## src/rtl/mux16_rr_arbiter.sv

```systemverilog
// rtl/mux16_rr_arbiter.sv - round-robin arbiter driving a shared 16-bit 4:1 mux onto a registered bus
//
// mux16_4x1 : combinational 16-bit 4:1 word mux
//   sel             select index
//   i0..i3          candidate words
//   y               selected word
//
// mux16_rr_arbiter : four-requester round-robin arbiter with registered bus
//   clk             rising-edge clock
//   rst             asynchronous active-high reset
//   req[3:0]        request per source
//   I0..I3          source words, only observed through the internal mux
//   grant[3:0]      registered one-hot grant, 0000 when idle
//   A1, A0          registered mux select, index of the granted source
//   Q[15:0]         registered shared-bus word
//   valid           Q was captured on the last edge

module mux16_4x1 (
    input  logic [1:0]  sel,
    input  logic [15:0] i0,
    input  logic [15:0] i1,
    input  logic [15:0] i2,
    input  logic [15:0] i3,
    output logic [15:0] y
);
    always_comb begin
        y = i0;
        case (sel)
            2'd0: y = i0;
            2'd1: y = i1;
            2'd2: y = i2;
            2'd3: y = i3;
            default: y = i0;
        endcase
    end
endmodule

module mux16_rr_arbiter #(
    parameter int MAX_HOLD = 4,
    parameter int HOLD_W   = 8
) (
    input  logic        clk,
    input  logic        rst,
    input  logic [3:0]  req,
    input  logic [15:0] I0,
    input  logic [15:0] I1,
    input  logic [15:0] I2,
    input  logic [15:0] I3,
    output logic [3:0]  grant,
    output logic        A0,
    output logic        A1,
    output logic [15:0] Q,
    output logic        valid
);
    localparam logic [HOLD_W-1:0] HOLD_LAST = HOLD_W'(MAX_HOLD - 1);

    logic [3:0]        r_grant;
    logic [1:0]        r_sel;
    logic [15:0]       r_q;
    logic              r_valid;
    logic [HOLD_W-1:0] r_hold;
    logic [1:0]        r_last;

    logic [3:0]        w_nxt_grant;
    logic [1:0]        w_nxt_sel;
    logic [HOLD_W-1:0] w_nxt_hold;
    logic [1:0]        w_nxt_last;

    logic              w_own;
    logic              w_cur_req;
    logic [1:0]        w_start;
    logic [3:0]        w_cand;
    logic              w_found;
    logic [1:0]        w_idx;
    logic [15:0]       w_mux_y;
    logic              w_capture;

    // The mux is steered by the registered select, so Q never sees a
    // combinational path from req.
    mux16_4x1 u_mux (
        .sel (r_sel),
        .i0  (I0),
        .i1  (I1),
        .i2  (I2),
        .i3  (I3),
        .y   (w_mux_y)
    );

    assign w_own     = |r_grant;
    assign w_cur_req = req[r_sel];

    // While owning, the current owner is masked out so the same search
    // serves both the forced handoff (owner still requesting) and the
    // release case (owner's req already low). When idle the search resumes
    // after the last owner.
    assign w_start = w_own ? (r_sel + 2'd1) : (r_last + 2'd1);
    assign w_cand  = w_own ? (req & ~(4'b0001 << r_sel)) : req;

    always_comb begin : rr_search
        logic [1:0] v_probe;
        w_found = 1'b0;
        w_idx   = 2'd0;
        v_probe = 2'd0;
        for (int i = 0; i < 4; i++) begin
            v_probe = w_start + 2'(i);
            if (!w_found && w_cand[v_probe]) begin
                w_found = 1'b1;
                w_idx   = v_probe;
            end
        end
    end

    // State register: grant/select/hold/last_ptr; IDLE vs OWN is grant==0.
    always_ff @(posedge clk or posedge rst) begin
        if (rst) begin
            r_grant <= 4'b0000;
            r_sel   <= 2'd0;
            r_hold  <= '0;
            r_last  <= 2'd3;
        end else begin
            r_grant <= w_nxt_grant;
            r_sel   <= w_nxt_sel;
            r_hold  <= w_nxt_hold;
            r_last  <= w_nxt_last;
        end
    end

    // Next-state decision.
    always_comb begin
        w_nxt_grant = r_grant;
        w_nxt_sel   = r_sel;
        w_nxt_hold  = '0;
        w_nxt_last  = r_last;
        if (w_own) begin
            if (w_cur_req && (r_hold < HOLD_LAST)) begin
                w_nxt_hold = r_hold + HOLD_W'(1);
            end else if (w_cur_req && !w_found) begin
                // Hold budget spent but nobody is waiting: keep the bus and
                // restart the budget.
                w_nxt_hold = '0;
            end else begin
                w_nxt_last = r_sel;
                if (w_found) begin
                    w_nxt_grant = 4'b0001 << w_idx;
                    w_nxt_sel   = w_idx;
                end else begin
                    // Go idle; the select keeps pointing at the old owner.
                    w_nxt_grant = 4'b0000;
                end
            end
        end else if (w_found) begin
            w_nxt_grant = 4'b0001 << w_idx;
            w_nxt_sel   = w_idx;
        end
    end

    // Output decision: capture only while the owner still requests.
    assign w_capture = |(r_grant & req);

    always_ff @(posedge clk or posedge rst) begin
        if (rst) begin
            r_q     <= 16'h0000;
            r_valid <= 1'b0;
        end else begin
            r_valid <= w_capture;
            if (w_capture) begin
                r_q <= w_mux_y;
            end
        end
    end

    assign grant = r_grant;
    assign A0    = r_sel[0];
    assign A1    = r_sel[1];
    assign Q     = r_q;
    assign valid = r_valid;
endmodule
```

## config.mk

```make
export PLATFORM = ihp-sg13g2
export DESIGN_NAME = mux16_rr_arbiter
export DESIGN_NICKNAME = d
export VERILOG_FILES = /design/src/rtl/mux16_rr_arbiter.sv
export SDC_FILE = /design/constraint.sdc
export NUM_CORES = 1
export LEC_CHECK = 0
export BUFFER_PORTS_ARGS = -buffer_cell sg13g2_buf_2
export CORE_AREA = 20 20 108 111
export CTS_BUF_LIST = sg13g2_buf_4 sg13g2_buf_8
export DETAILED_ROUTE_END_ITERATION = 10
export DIE_AREA = 0 0 128 131
export GPL_ROUTABILITY_DRIVEN = 0
export PLACE_DENSITY_LB_ADDON = 0.08
export SLEW_MARGIN = 40
export SYNTH_ARGS = -nofsm -noshare
export SYNTH_HDL_FRONTEND = slang
export SYNTH_SLANG_ARGS = --single-unit
```

## constraint.sdc

```tcl
create_clock -name clk -period 1.3 [get_ports clk]
set_clock_uncertainty 0.05 [all_clocks]
set_input_delay 0.13 -clock clk [delete_from_list [all_inputs] [get_ports clk]]
set_output_delay 0.13 -clock clk [all_outputs]
set_load 0.01 [all_outputs]
```

==> reports/results.tsv, run 1 <==
stage	metric	value	unit
route	drt-initial-drc-count	86	
setup_path	worst-setup-path-type	register to register	
global_route	grt_pass1_vias	1798	
setup_path	cpPeakStageDelay	300	ps
power_and_ir_drop	design_power_total	5020	uW
yosys	ys_seq_area_frac	0.389	
min_path	hold_path_class	primary input to register	
yosys	synth_fp_nets	236	
final_layout	area_growth_syn_to_layout	38.3	%
yosys	synth_most_common_cell	dfrbpq_1	
yosys	synthXorXnorAreaFrac	0.00427	
final_layout	diodes	0	
yosys	synth-simple-area-share	0.139	
setup_path	crit_fanout	6	
yosys	synth_ff_type	dfrbpq_1	
power_and_ir_drop	irDropWorstVdd	10.8	mV
route	drcViolationCount	0	
route	avgViaCountPerCell	5.71	
power_and_ir_drop	power_leakage	0.216	uW
setup_path	slowest_stage	or4_2	
sta	setup_violations	7	
sta	drv_fanout	0	
clock_tree	cts_buffer_depth	2	
sta	final.setup.tns	-281	ps
yosys	syn_avg_cell_area	20.5	sq um
sta	worst_slew_pin_slew	223	ps
sta	max_clock_freq	737	MHz
route	dr.pass1.iters	4	
setup_path	cp-start-kind	register	
die	ioPinCount	93	
yosys	ys_seq_elements	27	
yosys	netlist_area	0.00340	sq mm
die	die_y	131	um
yosys	yosysUniqueCellTypes	31	
route	avgRoutedWirePerCell	26.3	um
clock_tree	ctsHtreeMaxLevel	2	
die	initial_utilization	0.445	
outcome	violations	setup timing	
yosys	synth_common_cells	dfrbpq_1, mux2_1, mux4_1, nand2_1, nor2_1	
global_route	grt_usage	0.0631	
route	metal2_length	4.54	mm
yosys	synth_mux_area_frac	0.341	
clock_tree	cts_buffers	5	
route	wl_metal4	46	um
sta	fin_crit	1360	ps
sta	setup_ws	-56.7	ps
yosys	yosys_warnings	1	
setup_path	cp_data_arrival_time	1390	ps
yosys	synth.top_cells.by_area	dfrbpq_1, mux4_1, mux2_1, a21o_1, nand2_1	
route	wirelength	8.06	mm
final_layout	fin_util	0.616	
route	vias	1746	
die	taps	0	
setup_path	crit_required	1330	ps
clock_tree	cts_root_buf	buf_4	
clock_tree	cts_tree	done	
clock_tree	clkTransAtPathRegs	50	ps
global_route	grt_pass1_wl	11.8	mm
sta	report.final.slew_viol_count	0	
place	pre_cts_ws	-93.0	ps
clock_tree	cts.sink_count	27	
setup_path	endpoint_kind	register	
yosys	synth_comb_area_leader	multiplexers	
sta	final-hold-violation-count	0	
global_route	gr-total-overflow	0	
die	dieArea	0.0168	sq mm
global_route	antenna_found_initial	0	
sta	rsz0062_at_grt	yes	
yosys	yosysTopAreaCell	dfrbpq_1	
clock_tree	cts_hold_buf	0	
outcome	outcome	finished with violations	
die	coreArea	0.00764	sq mm
yosys	synth_compound_gate_area_share	0.0815	
place	port_buffers	92	
route	detail-route-antenna-nets	0	
global_route	grt_max_degree	9	
yosys	synth_top_area_frac	0.389	
clock_tree	clock_latency	200	ps
final_layout	final_nets	375	
place	dpl.hpwl	6.85	mm
yosys	synth_cells	166	
power_and_ir_drop	p_per_area	1070	mW/mm^2
sta	relSlewSlack	0.911	
final_layout	drive_gt1_frac	0.405	
die	rows	23	
sta	timing.hold.ws	221	ps
setup_path	crit_chain	buf_8 -> or4_2 -> nor3_2 -> nor3_2 -> a21o_1 -> a22oi_1 -> a21o_1	
job	max_cap_violations	0	
die	die_w	128	um
sta	period_share	1.04	
route	metal3_length	3.47	mm
-- placed cells by master, fill, tap and decap left out, types with 2 or more instances in the layout --
cell / Yosys / final
a21o_1: 8 / 8
a21oi_1: 2 / 2
a221oi_1: 2 / 2
a22oi_1: 6 / 6
and2_1: 5 / 5
and3_1: 3 / 3
buf_1: 7 / 38
buf_2: 4 / 101
buf_4: 1 / 7
buf_8: 1 / 4
dfrbpq_1: 27 / 22
dfrbpq_2: 0 / 5
inv_1: 5 / 8
mux2_1: 24 / 24
mux2_2: 2 / 2
mux4_1: 18 / 18
nand2_1: 10 / 10
nand2b_1: 6 / 6
nand3_1: 6 / 6
nor2_1: 9 / 9
nor3_2: 0 / 2
o21ai_1: 7 / 7
or2_1: 2 / 2
-- final timing paths --
kind,end,from,depth (start not counted),slack [ps]
hold / removal,Q[11]$_DFFE_PP0P_,I2[11],3,220
hold reg to reg,r_hold[0]$_DFF_PP0_,r_hold[0]$_DFF_PP0_,1,260
max in group asynchronous,Q[1]$_DFFE_PP0P_,rst,4,660
min in group asynchronous,Q[4]$_DFFE_PP0P_,rst,2,250
setup reg to reg,grant[0]$_DFFE_PP0P_,grant[1]$_DFFE_PP0P_,7,-60
setup / recovery,grant[0]$_DFFE_PP0P_,grant[1]$_DFFE_PP0P_,7,-60
-- logic make-up after synthesis --
family          Yosys count
mux                      44
flops                    27
buf+inv                  18
compound gates           25
xor+xnor                  1
simple gates             51
-- power by group --
group	total, uW	switching, uW	internal [uW]
clock	320	171	149
sequential	1900	174	1730
combinational	2800	1100	1700
-- stage by stage --
step / instance area [sq um] / instances
2_1_floorplan: 3410 / 166
3_3_place_gp: 4500 / 290
3_5_place_dp: 4500 / 290
4_1_cts: 4620 / 301
5_1_grt: 4700 / 306
6_report: 4700 / 306
-- sequential cells by signal, indices dropped and copies added (netlist names) --
signal,count
Q,16
valid,1
r_last,2
r_sel,2
grant,4
r_hold,2
-- metal layers --
layer | GRT usage | share of wire | vias to the layer above
Metal2 | 0.161 | 0.56 | 786
Metal5 | 0 | 0 | -
Metal4 | 0 | 0.0057 | 0
Metal3 | 0.0977 | 0.43 | 15
Metal1 | - | - | 945
-- area by class of cell --
| class | count | area (sq um) |
|---|---|---|
| inverters | 5 | 27.2 |
| multi-input cells | 121 | 1940 |
| clock inverters | 3 | 16.3 |
| clock buffers | 5 | 72.6 |
| flip-flops and latches | 27 | 1330 |
| fillers | 396 | 2930 |
| repair buffers | 145 | 1320 |
-- worst max-delay path: cells and delay by family, from the launching register on --
kind / cells / cell delay (ps)
simple gates: 3 / 450
flops: 1 / 200
buf+inv: 1 / 80
compound gates: 3 / 460
-- repair_timing --
item,CTS,global route
setup endpoints to repair,19,8
setup buffers,3,5
gates cloned,0,0
gates resized for setup,4,7
pin swaps,10,9
Power figures use the tool's default switching activity.
==> run 2, diff against run 1 <==
- ABC_AREA: unset -> 1
==> run 2 against run 1 <==
- the flow still finishes with violations (setup timing)
- synthesized area shrank 4.1%
- via count is 25% higher
- setup slack worse by 120 ps
- die area did not move
- first-iteration DRC count decreased by 10%
- count of clock-buffer cells in the layout stayed put
- sequential share of layout area shrank 0.081 points
- flip-flop and latch count is the same
- highest routed layer is now Metal5
==> reports/results.tsv, run 2 <==
stage	metric	value	unit	change
outcome	outcome	finished with violations		unchanged
outcome	violations	setup timing		unchanged
sta	worst_slew_pin_slew	235	ps	was 223 ps
sta	period_share	1.14		was 1.04
sta	drv_fanout	0		unchanged
die	dieArea	0.0168	sq mm	unchanged
clock_tree	ctsHtreeMaxLevel	2		unchanged
sta	timing.hold.ws	168	ps	was 221 ps
final_layout	largest_register_ffs	16		unchanged
min_path	hold_path_class	primary input to register		unchanged
die	initial_utilization	0.427		was 0.445
final_layout	nFillCells	464		was 396
sta	max_clock_freq	675	MHz	was 737 MHz
final_layout	mostFrequentLayoutCell	buf_2		unchanged
clock_tree	cts.sink_count	27		unchanged
yosys	yosysTopAreaCell	dfrbpq_1		unchanged
global_route	grt_pass1_vias	2269		was 1798
global_route	grt_usage	0.0758		was 0.0631
final_layout	final_nets	473		was 375
setup_path	cp-start-kind	register		unchanged
yosys	synth_cells	251		was 166
clock_tree	cts_root_buf	buf_4		unchanged
route	wirelength	9.48	mm	was 8.06 mm
place	pre_cts_ws	-163	ps	was -93.0 ps
sta	final-hold-violation-count	0		unchanged
final_layout	layout_common_cells	buf_2, buf_1, nand2_1		was buf_2, buf_1, mux2_1
route	avgViaCountPerCell	5.42		was 5.71
min_path	hold_end	Q[9]$_DFFE_PP0P_		was Q[11]$_DFFE_PP0P_
die	taps	0		unchanged
final_layout	diodes	0		unchanged
sta	report.final.slew_viol_count	0		unchanged
place	dpl.cell_count	396		was 290
yosys	synth_compound_gate_area_share	0.186		was 0.0815
clock_tree	cts_setup_buffers	0		was 3
die	ioPinCount	93		unchanged
global_route	gr-total-overflow	0		unchanged
yosys	synth-simple-area-share	0.352		was 0.139
yosys	synth_common_cells	nand2_1, a22oi_1, dfrbpq_1, nor2_1, a21oi_1		was dfrbpq_1, mux2_1, mux4_1, nand2_1, nor2_1
place	port_buffers	92		unchanged
sta	fin_crit	1480	ps	was 1360 ps
route	metal2_length	5.14	mm	was 4.54 mm
die	die_y	131	um	unchanged
clock_tree	cts_buffers	5		unchanged
clock_tree	cts_hold_buf	0		unchanged
setup_path	endpoint_kind	register		unchanged
yosys	synth_most_common_cell	nand2_1		was dfrbpq_1
job	max_cap_violations	0		unchanged
yosys	synthXorXnorAreaFrac	0.00445		was 0.00427
yosys	yosys_warnings	1		unchanged
min_path	min-delay-start	I3[9]		was I2[11]
setup_path	worst_r2r_startpoint	grant[3]$_DFFE_PP0P_		was grant[1]$_DFFE_PP0P_
route	drcViolationCount	0		unchanged
sta	rsz0062_at_grt	yes		unchanged
route	vias	2190		was 1746
final_layout	drive_gt1_frac	0.386		was 0.405
yosys	synth_mux_area_frac	0		was 0.341
yosys	synth_ff_type	dfrbpq_1		unchanged
route	detail-route-antenna-nets	0		unchanged
final_layout	fin_cells	404		was 306
route	dr.pass1.iters	4		unchanged
setup_path	r2r_cells	14		was 7
route	avgRoutedWirePerCell	23.5	um	was 26.3 um
global_route	grt_max_degree	9		unchanged
clock_tree	cts_tree	done		unchanged
die	coreArea	0.00764	sq mm	unchanged
yosys	synth.top_cells.by_area	dfrbpq_1, nand2_1, a22oi_1, a21oi_1, nor2_1		was dfrbpq_1, mux4_1, mux2_1, a21o_1, nand2_1
die	die_w	128	um	unchanged
min_path	whs_path_depth	4		was 3
setup_path	crit_required	1330	ps	about the same
setup_path	rr_endpoint	grant[2]$_DFFE_PP0P_		was grant[0]$_DFFE_PP0P_
clock_tree	clkTransAtPathRegs	60	ps	was 50 ps
yosys	yosysUniqueCellTypes	21		was 31
route	wl_metal4	221	um	was 46 um
sta	final.setup.tns	-1260	ps	was -281 ps
final_layout	area_growth_syn_to_layout	44.8	%	was 38.3%
yosys	netlist_area	0.00326	sq mm	was 0.00340 sq mm
sta	setup_ws	-181	ps	was -56.7 ps
setup_path	worst-setup-path-type	register to register		unchanged
clock_tree	cts_buffer_depth	2		unchanged
setup_path	r2r_setup_slack	-180	ps	was -60 ps
yosys	synth_comb_area_leader	simple AND/OR/NAND/NOR gates		was multiplexers
route	metal3_length	4.11	mm	was 3.47 mm
place	dpl.hpwl	8.00	mm	was 6.85 mm
route	drt-initial-drc-count	77		was 86
die	rows	23		unchanged
global_route	antenna_found_initial	0		unchanged
yosys	syn_avg_cell_area	13.0	sq um	was 20.5 sq um
yosys	ys_seq_elements	27		unchanged
global_route	grt_pass1_wl	14.2	mm	was 11.8 mm
yosys	synth_top_area_frac	0.406		was 0.389
setup_path	cp_data_arrival_time	1510	ps	was 1390 ps
yosys	ys_seq_area_frac	0.406		was 0.389
clock_tree	clock_latency	200	ps	about the same
yosys	synth_fp_nets	321		was 236
setup_path	crit_fanout	6		unchanged
sta	relSlewSlack	0.906		was 0.911
sta	setup_violations	8		was 7
[run 2: timing repair]
action | in CTS | in global routing
hold endpoints to repair | 0 | 0
pin swaps | 4 | 1
resized for setup | 8 | 11
setup endpoints to repair | 8 | 16
gates cloned | 0 | 0
[run 2: layer usage]
layer	part of all wire	vias to the layer above	track usage
Metal1	-	1183	-
Metal3	0.43	54	0.124
Metal4	0.023	2	0
Metal5	0.0014	-	0
Metal2	0.54	951	0.185
[run 2: logic make-up (layout without fill, tap and decap cells)]
logic type	after synthesis	after routing
AND/OR/NAND/NOR	141	141
XOR/XNOR	1	1
AO/OA/AOI/OAI	60	60
buffers and inverters	22	175
flip-flops	27	27
[run 2: how the worst max path moves through the flow]
stage,start,to,cells past startpoint
finish,grant[3]$_DFFE_PP0P_,grant[2]$_DFFE_PP0P_,14
global route,grant[3]$_DFFE_PP0P_,grant[3]$_DFFE_PP0P_,14
CTS,grant[3]$_DFFE_PP0P_,grant[2]$_DFFE_PP0P_,14
detailed placement,grant[3]$_DFFE_PP0P_,grant[2]$_DFFE_PP0P_,14
global placement,grant[3]$_DFFE_PP0P_,grant[2]$_DFFE_PP0P_,14
floorplan,grant[0]$_DFFE_PP0P_,grant[0]$_DFFE_PP0P_,13
[run 2: cell type report]
cell class | instances | area [sq um] | share of cell area
inverters | 12 | 78.0 | 0.0165
multi-input cells | 202 | 1850 | 0.392
clock inverters | 3 | 16.3 | 0.00346
repair buffers | 155 | 1370 | 0.290
clock buffers | 5 | 72.6 | 0.0154
flip-flops and latches | 27 | 1330 | 0.282
[run 2: per-stage QoR]
step	area, sq um	utilization
floorplan	3310	-
global placement	4550	0.595
detailed placement	4550	0.595
CTS	4660	0.611
global route	4720	0.619
finish	4720	0.619
[run 2: critical path, cell delays in order (launching register included)]
cell,delay [ps]
dfrbpq_2,190
nor2_2,90
nand2_2,130
nand2_2,50
nand2_2,90
buf_8,100
nand2_2,30
nand2_2,50
nor2_2,70
nand2_2,70
o21ai_1,160
nand2_2,140
inv_4,50
nand2_1,50
nand2_1,40
Power of run 2 is left out: the tool's default activity adds up to more than one toggle a clock period on the data nets, which glitch-free logic cannot reach.
==> run 3, diff against run 2 <==
- CELL_PAD_IN_SITES_DETAIL_PLACEMENT: unset -> 1
- CELL_PAD_IN_SITES_GLOBAL_PLACEMENT: unset -> 1
- CORE_AREA: 20 20 108 111 -> 20 20 122 125
- DIE_AREA: 0 0 128 131 -> 0 0 142 145
==> run 3 against run 2 <==
- the flow still finishes with violations (setup timing)
- via count is essentially flat
- sequential share of layout area down 0.24 points
- final cell count is 2.2% higher
- setup slack improved by 8.0 ps
- routed wire length rose by 6.9%
- critical path type unchanged
- largest cell class unchanged
- highest routed layer is now Metal4
==> reports/results.tsv, run 3 (synthesis results as in run 2) <==
stage	metric	value	unit	change
setup_path	cp-start-kind	register		unchanged
clock_tree	cts.sink_count	27		unchanged
die	taps	0		unchanged
global_route	antenna_found_initial	0		unchanged
setup_path	endpoint_kind	register		unchanged
sta	worst_slew_pin_slew	231	ps	was 235 ps
global_route	gr-total-overflow	0		unchanged
clock_tree	clkTransAtPathRegs	60	ps	about the same
place	dpl.hpwl	8.66	mm	was 8.00 mm
die	ioPinCount	93		unchanged
setup_path	cp_data_arrival_time	1510	ps	about the same
die	dieArea	0.0206	sq mm	was 0.0168 sq mm
job	max_cap_violations	0		unchanged
clock_tree	cts_buffer_depth	2		unchanged
route	vias	2188		was 2190
route	drt-initial-drc-count	75		was 77
sta	relSlewSlack	0.908		was 0.906
clock_tree	cts_hold_buf	0		unchanged
final_layout	layout_common_cells	buf_2, buf_1, nand2_1		unchanged
outcome	outcome	finished with violations		unchanged
die	die_y	145	um	was 131 um
route	wirelength	10.1	mm	was 9.48 mm
final_layout	area_growth_syn_to_layout	46.1	%	was 44.8%
min_path	hold_path_class	primary input to register		unchanged
route	wl_metal4	58	um	was 221 um
clock_tree	ctsHtreeMaxLevel	2		unchanged
route	metal2_length	5.74	mm	was 5.14 mm
global_route	grt_pass1_vias	2361		was 2269
clock_tree	cts_root_buf	buf_4		unchanged
route	dr.pass1.iters	5		was 4
route	avgViaCountPerCell	5.30		was 5.42
sta	setup_ws	-173	ps	was -181 ps
die	initial_utilization	0.314		was 0.427
final_layout	largest_register_ffs	16		unchanged
route	detail-route-antenna-nets	0		unchanged
die	coreArea	0.0104	sq mm	was 0.00764 sq mm
outcome	violations	setup timing		unchanged
final_layout	mostFrequentLayoutCell	buf_2		unchanged
setup_path	worst-setup-path-type	register to register		unchanged
sta	max_clock_freq	679	MHz	was 675 MHz
final_layout	final_nets	482		was 473
sta	period_share	1.13		was 1.14
global_route	grt_pass1_wl	15.5	mm	was 14.2 mm
die	rows	27		was 23
place	port_buffers	92		unchanged
sta	setup_violations	8		unchanged
setup_path	crit_required	1330	ps	about the same
sta	drv_fanout	0		unchanged
route	metal3_length	4.33	mm	was 4.11 mm
sta	report.final.slew_viol_count	0		unchanged
route	top_layer	Metal4		was Metal5
sta	fin_crit	1470	ps	was 1480 ps
clock_tree	cts_tree	done		unchanged
setup_path	crit_fanout	7		was 6
clock_tree	clock_latency	190	ps	was 200 ps
sta	rsz0062_at_grt	yes		unchanged
sta	final-hold-violation-count	0		unchanged
die	die_w	142	um	was 128 um
clock_tree	cts_buffers	5		unchanged
sta	timing.hold.ws	154	ps	was 168 ps
final_layout	diodes	0		unchanged
global_route	grt_max_degree	9		unchanged
final_layout	drive_gt1_frac	0.378		was 0.386
route	drcViolationCount	0		unchanged
global_route	grt_usage	0.0665		was 0.0758
route	avgRoutedWirePerCell	24.5	um	was 23.5 um
==> run 3: cell types whose count changed in the layout (fill, tap and decap cells not counted), moves of 2 or more <==
cell and change:
nand2_1 -2, nand2_2 +2, buf_2 +2, buf_4 -3
buf_1 +11
==> run 3: timing repair <==
| action | in CTS | in global routing |
|---|---|---|
| pin swaps | 4 | 15 |
| gates resized for setup | 9 | 15 |
| hold endpoints to repair | 0 | 0 |
| endpoints found under the setup margin | 16 | 16 |
| setup buffers | 0 | 5 |
==> run 3: final timing paths <==
check	endpoint	slack [ps]	cells past startpoint	start
worst max register to register	grant[3]$_DFFE_PP0P_	-170	16	grant[3]$_DFFE_PP0P_
min in group asynchronous	Q[4]$_DFFE_PP0P_	210	2	rst
max in group asynchronous	Q[1]$_DFFE_PP0P_	690	3	rst
worst min-delay path	Q[15]$_DFFE_PP0P_	150	4	I3[15]
worst max-delay path	grant[3]$_DFFE_PP0P_	-170	16	grant[3]$_DFFE_PP0P_
worst min register to register	r_hold[0]$_DFF_PP0_	230	1	r_hold[0]$_DFF_PP0_
==> run 3: through the flow <==
step | TNS [ps] | cells | setup WS [ps] | instance area (sq um) | util
finish | -1260 | 413 | -173 | 4760 | 0.459
global route | -2260 | 413 | -299 | 4760 | 0.459
CTS | -1320 | 408 | -189 | 4680 | 0.450
detailed placement | -1450 | 400 | -232 | 4550 | 0.438
global placement | -1160 | 400 | -199 | 4550 | 0.438
floorplan | -313 | 251 | -78.4 | 3310 | -
==> run 3: final cells by class <==
class	count	area (sq um)
Fill cell	797	5620
Inverter	12	78.0
Timing Repair Buffer	164	1400
Sequential cell	27	1330
Clock buffer	5	72.6
Multi-Input combinational cell	202	1860
Clock inverter	3	16.3
==> run 3: worst max-delay path, stage by stage, from the launching register on <==
cell and delay (ps):
dfrbpq_2 190, nor2_2 90, nand2_2 120, buf_8 110
nand2_1 40, nand2_2 60, buf_1 80, inv_1 40
nand2_2 50, nand2_2 40, nor2_2 40, nor2_1 70
nand2_2 80, nor2_2 70, nand2b_2 100, nand3_1 90
nand2_1 40
==> run 3: metal layers <==
layer | GRT usage | vias up
Metal2 | 0.175 | 977
Metal1 | - | 1195
Metal5 | 0 | -
Metal4 | 0 | 0
Metal3 | 0.0992 | 16
Power of run 3 is left out for the same reason.
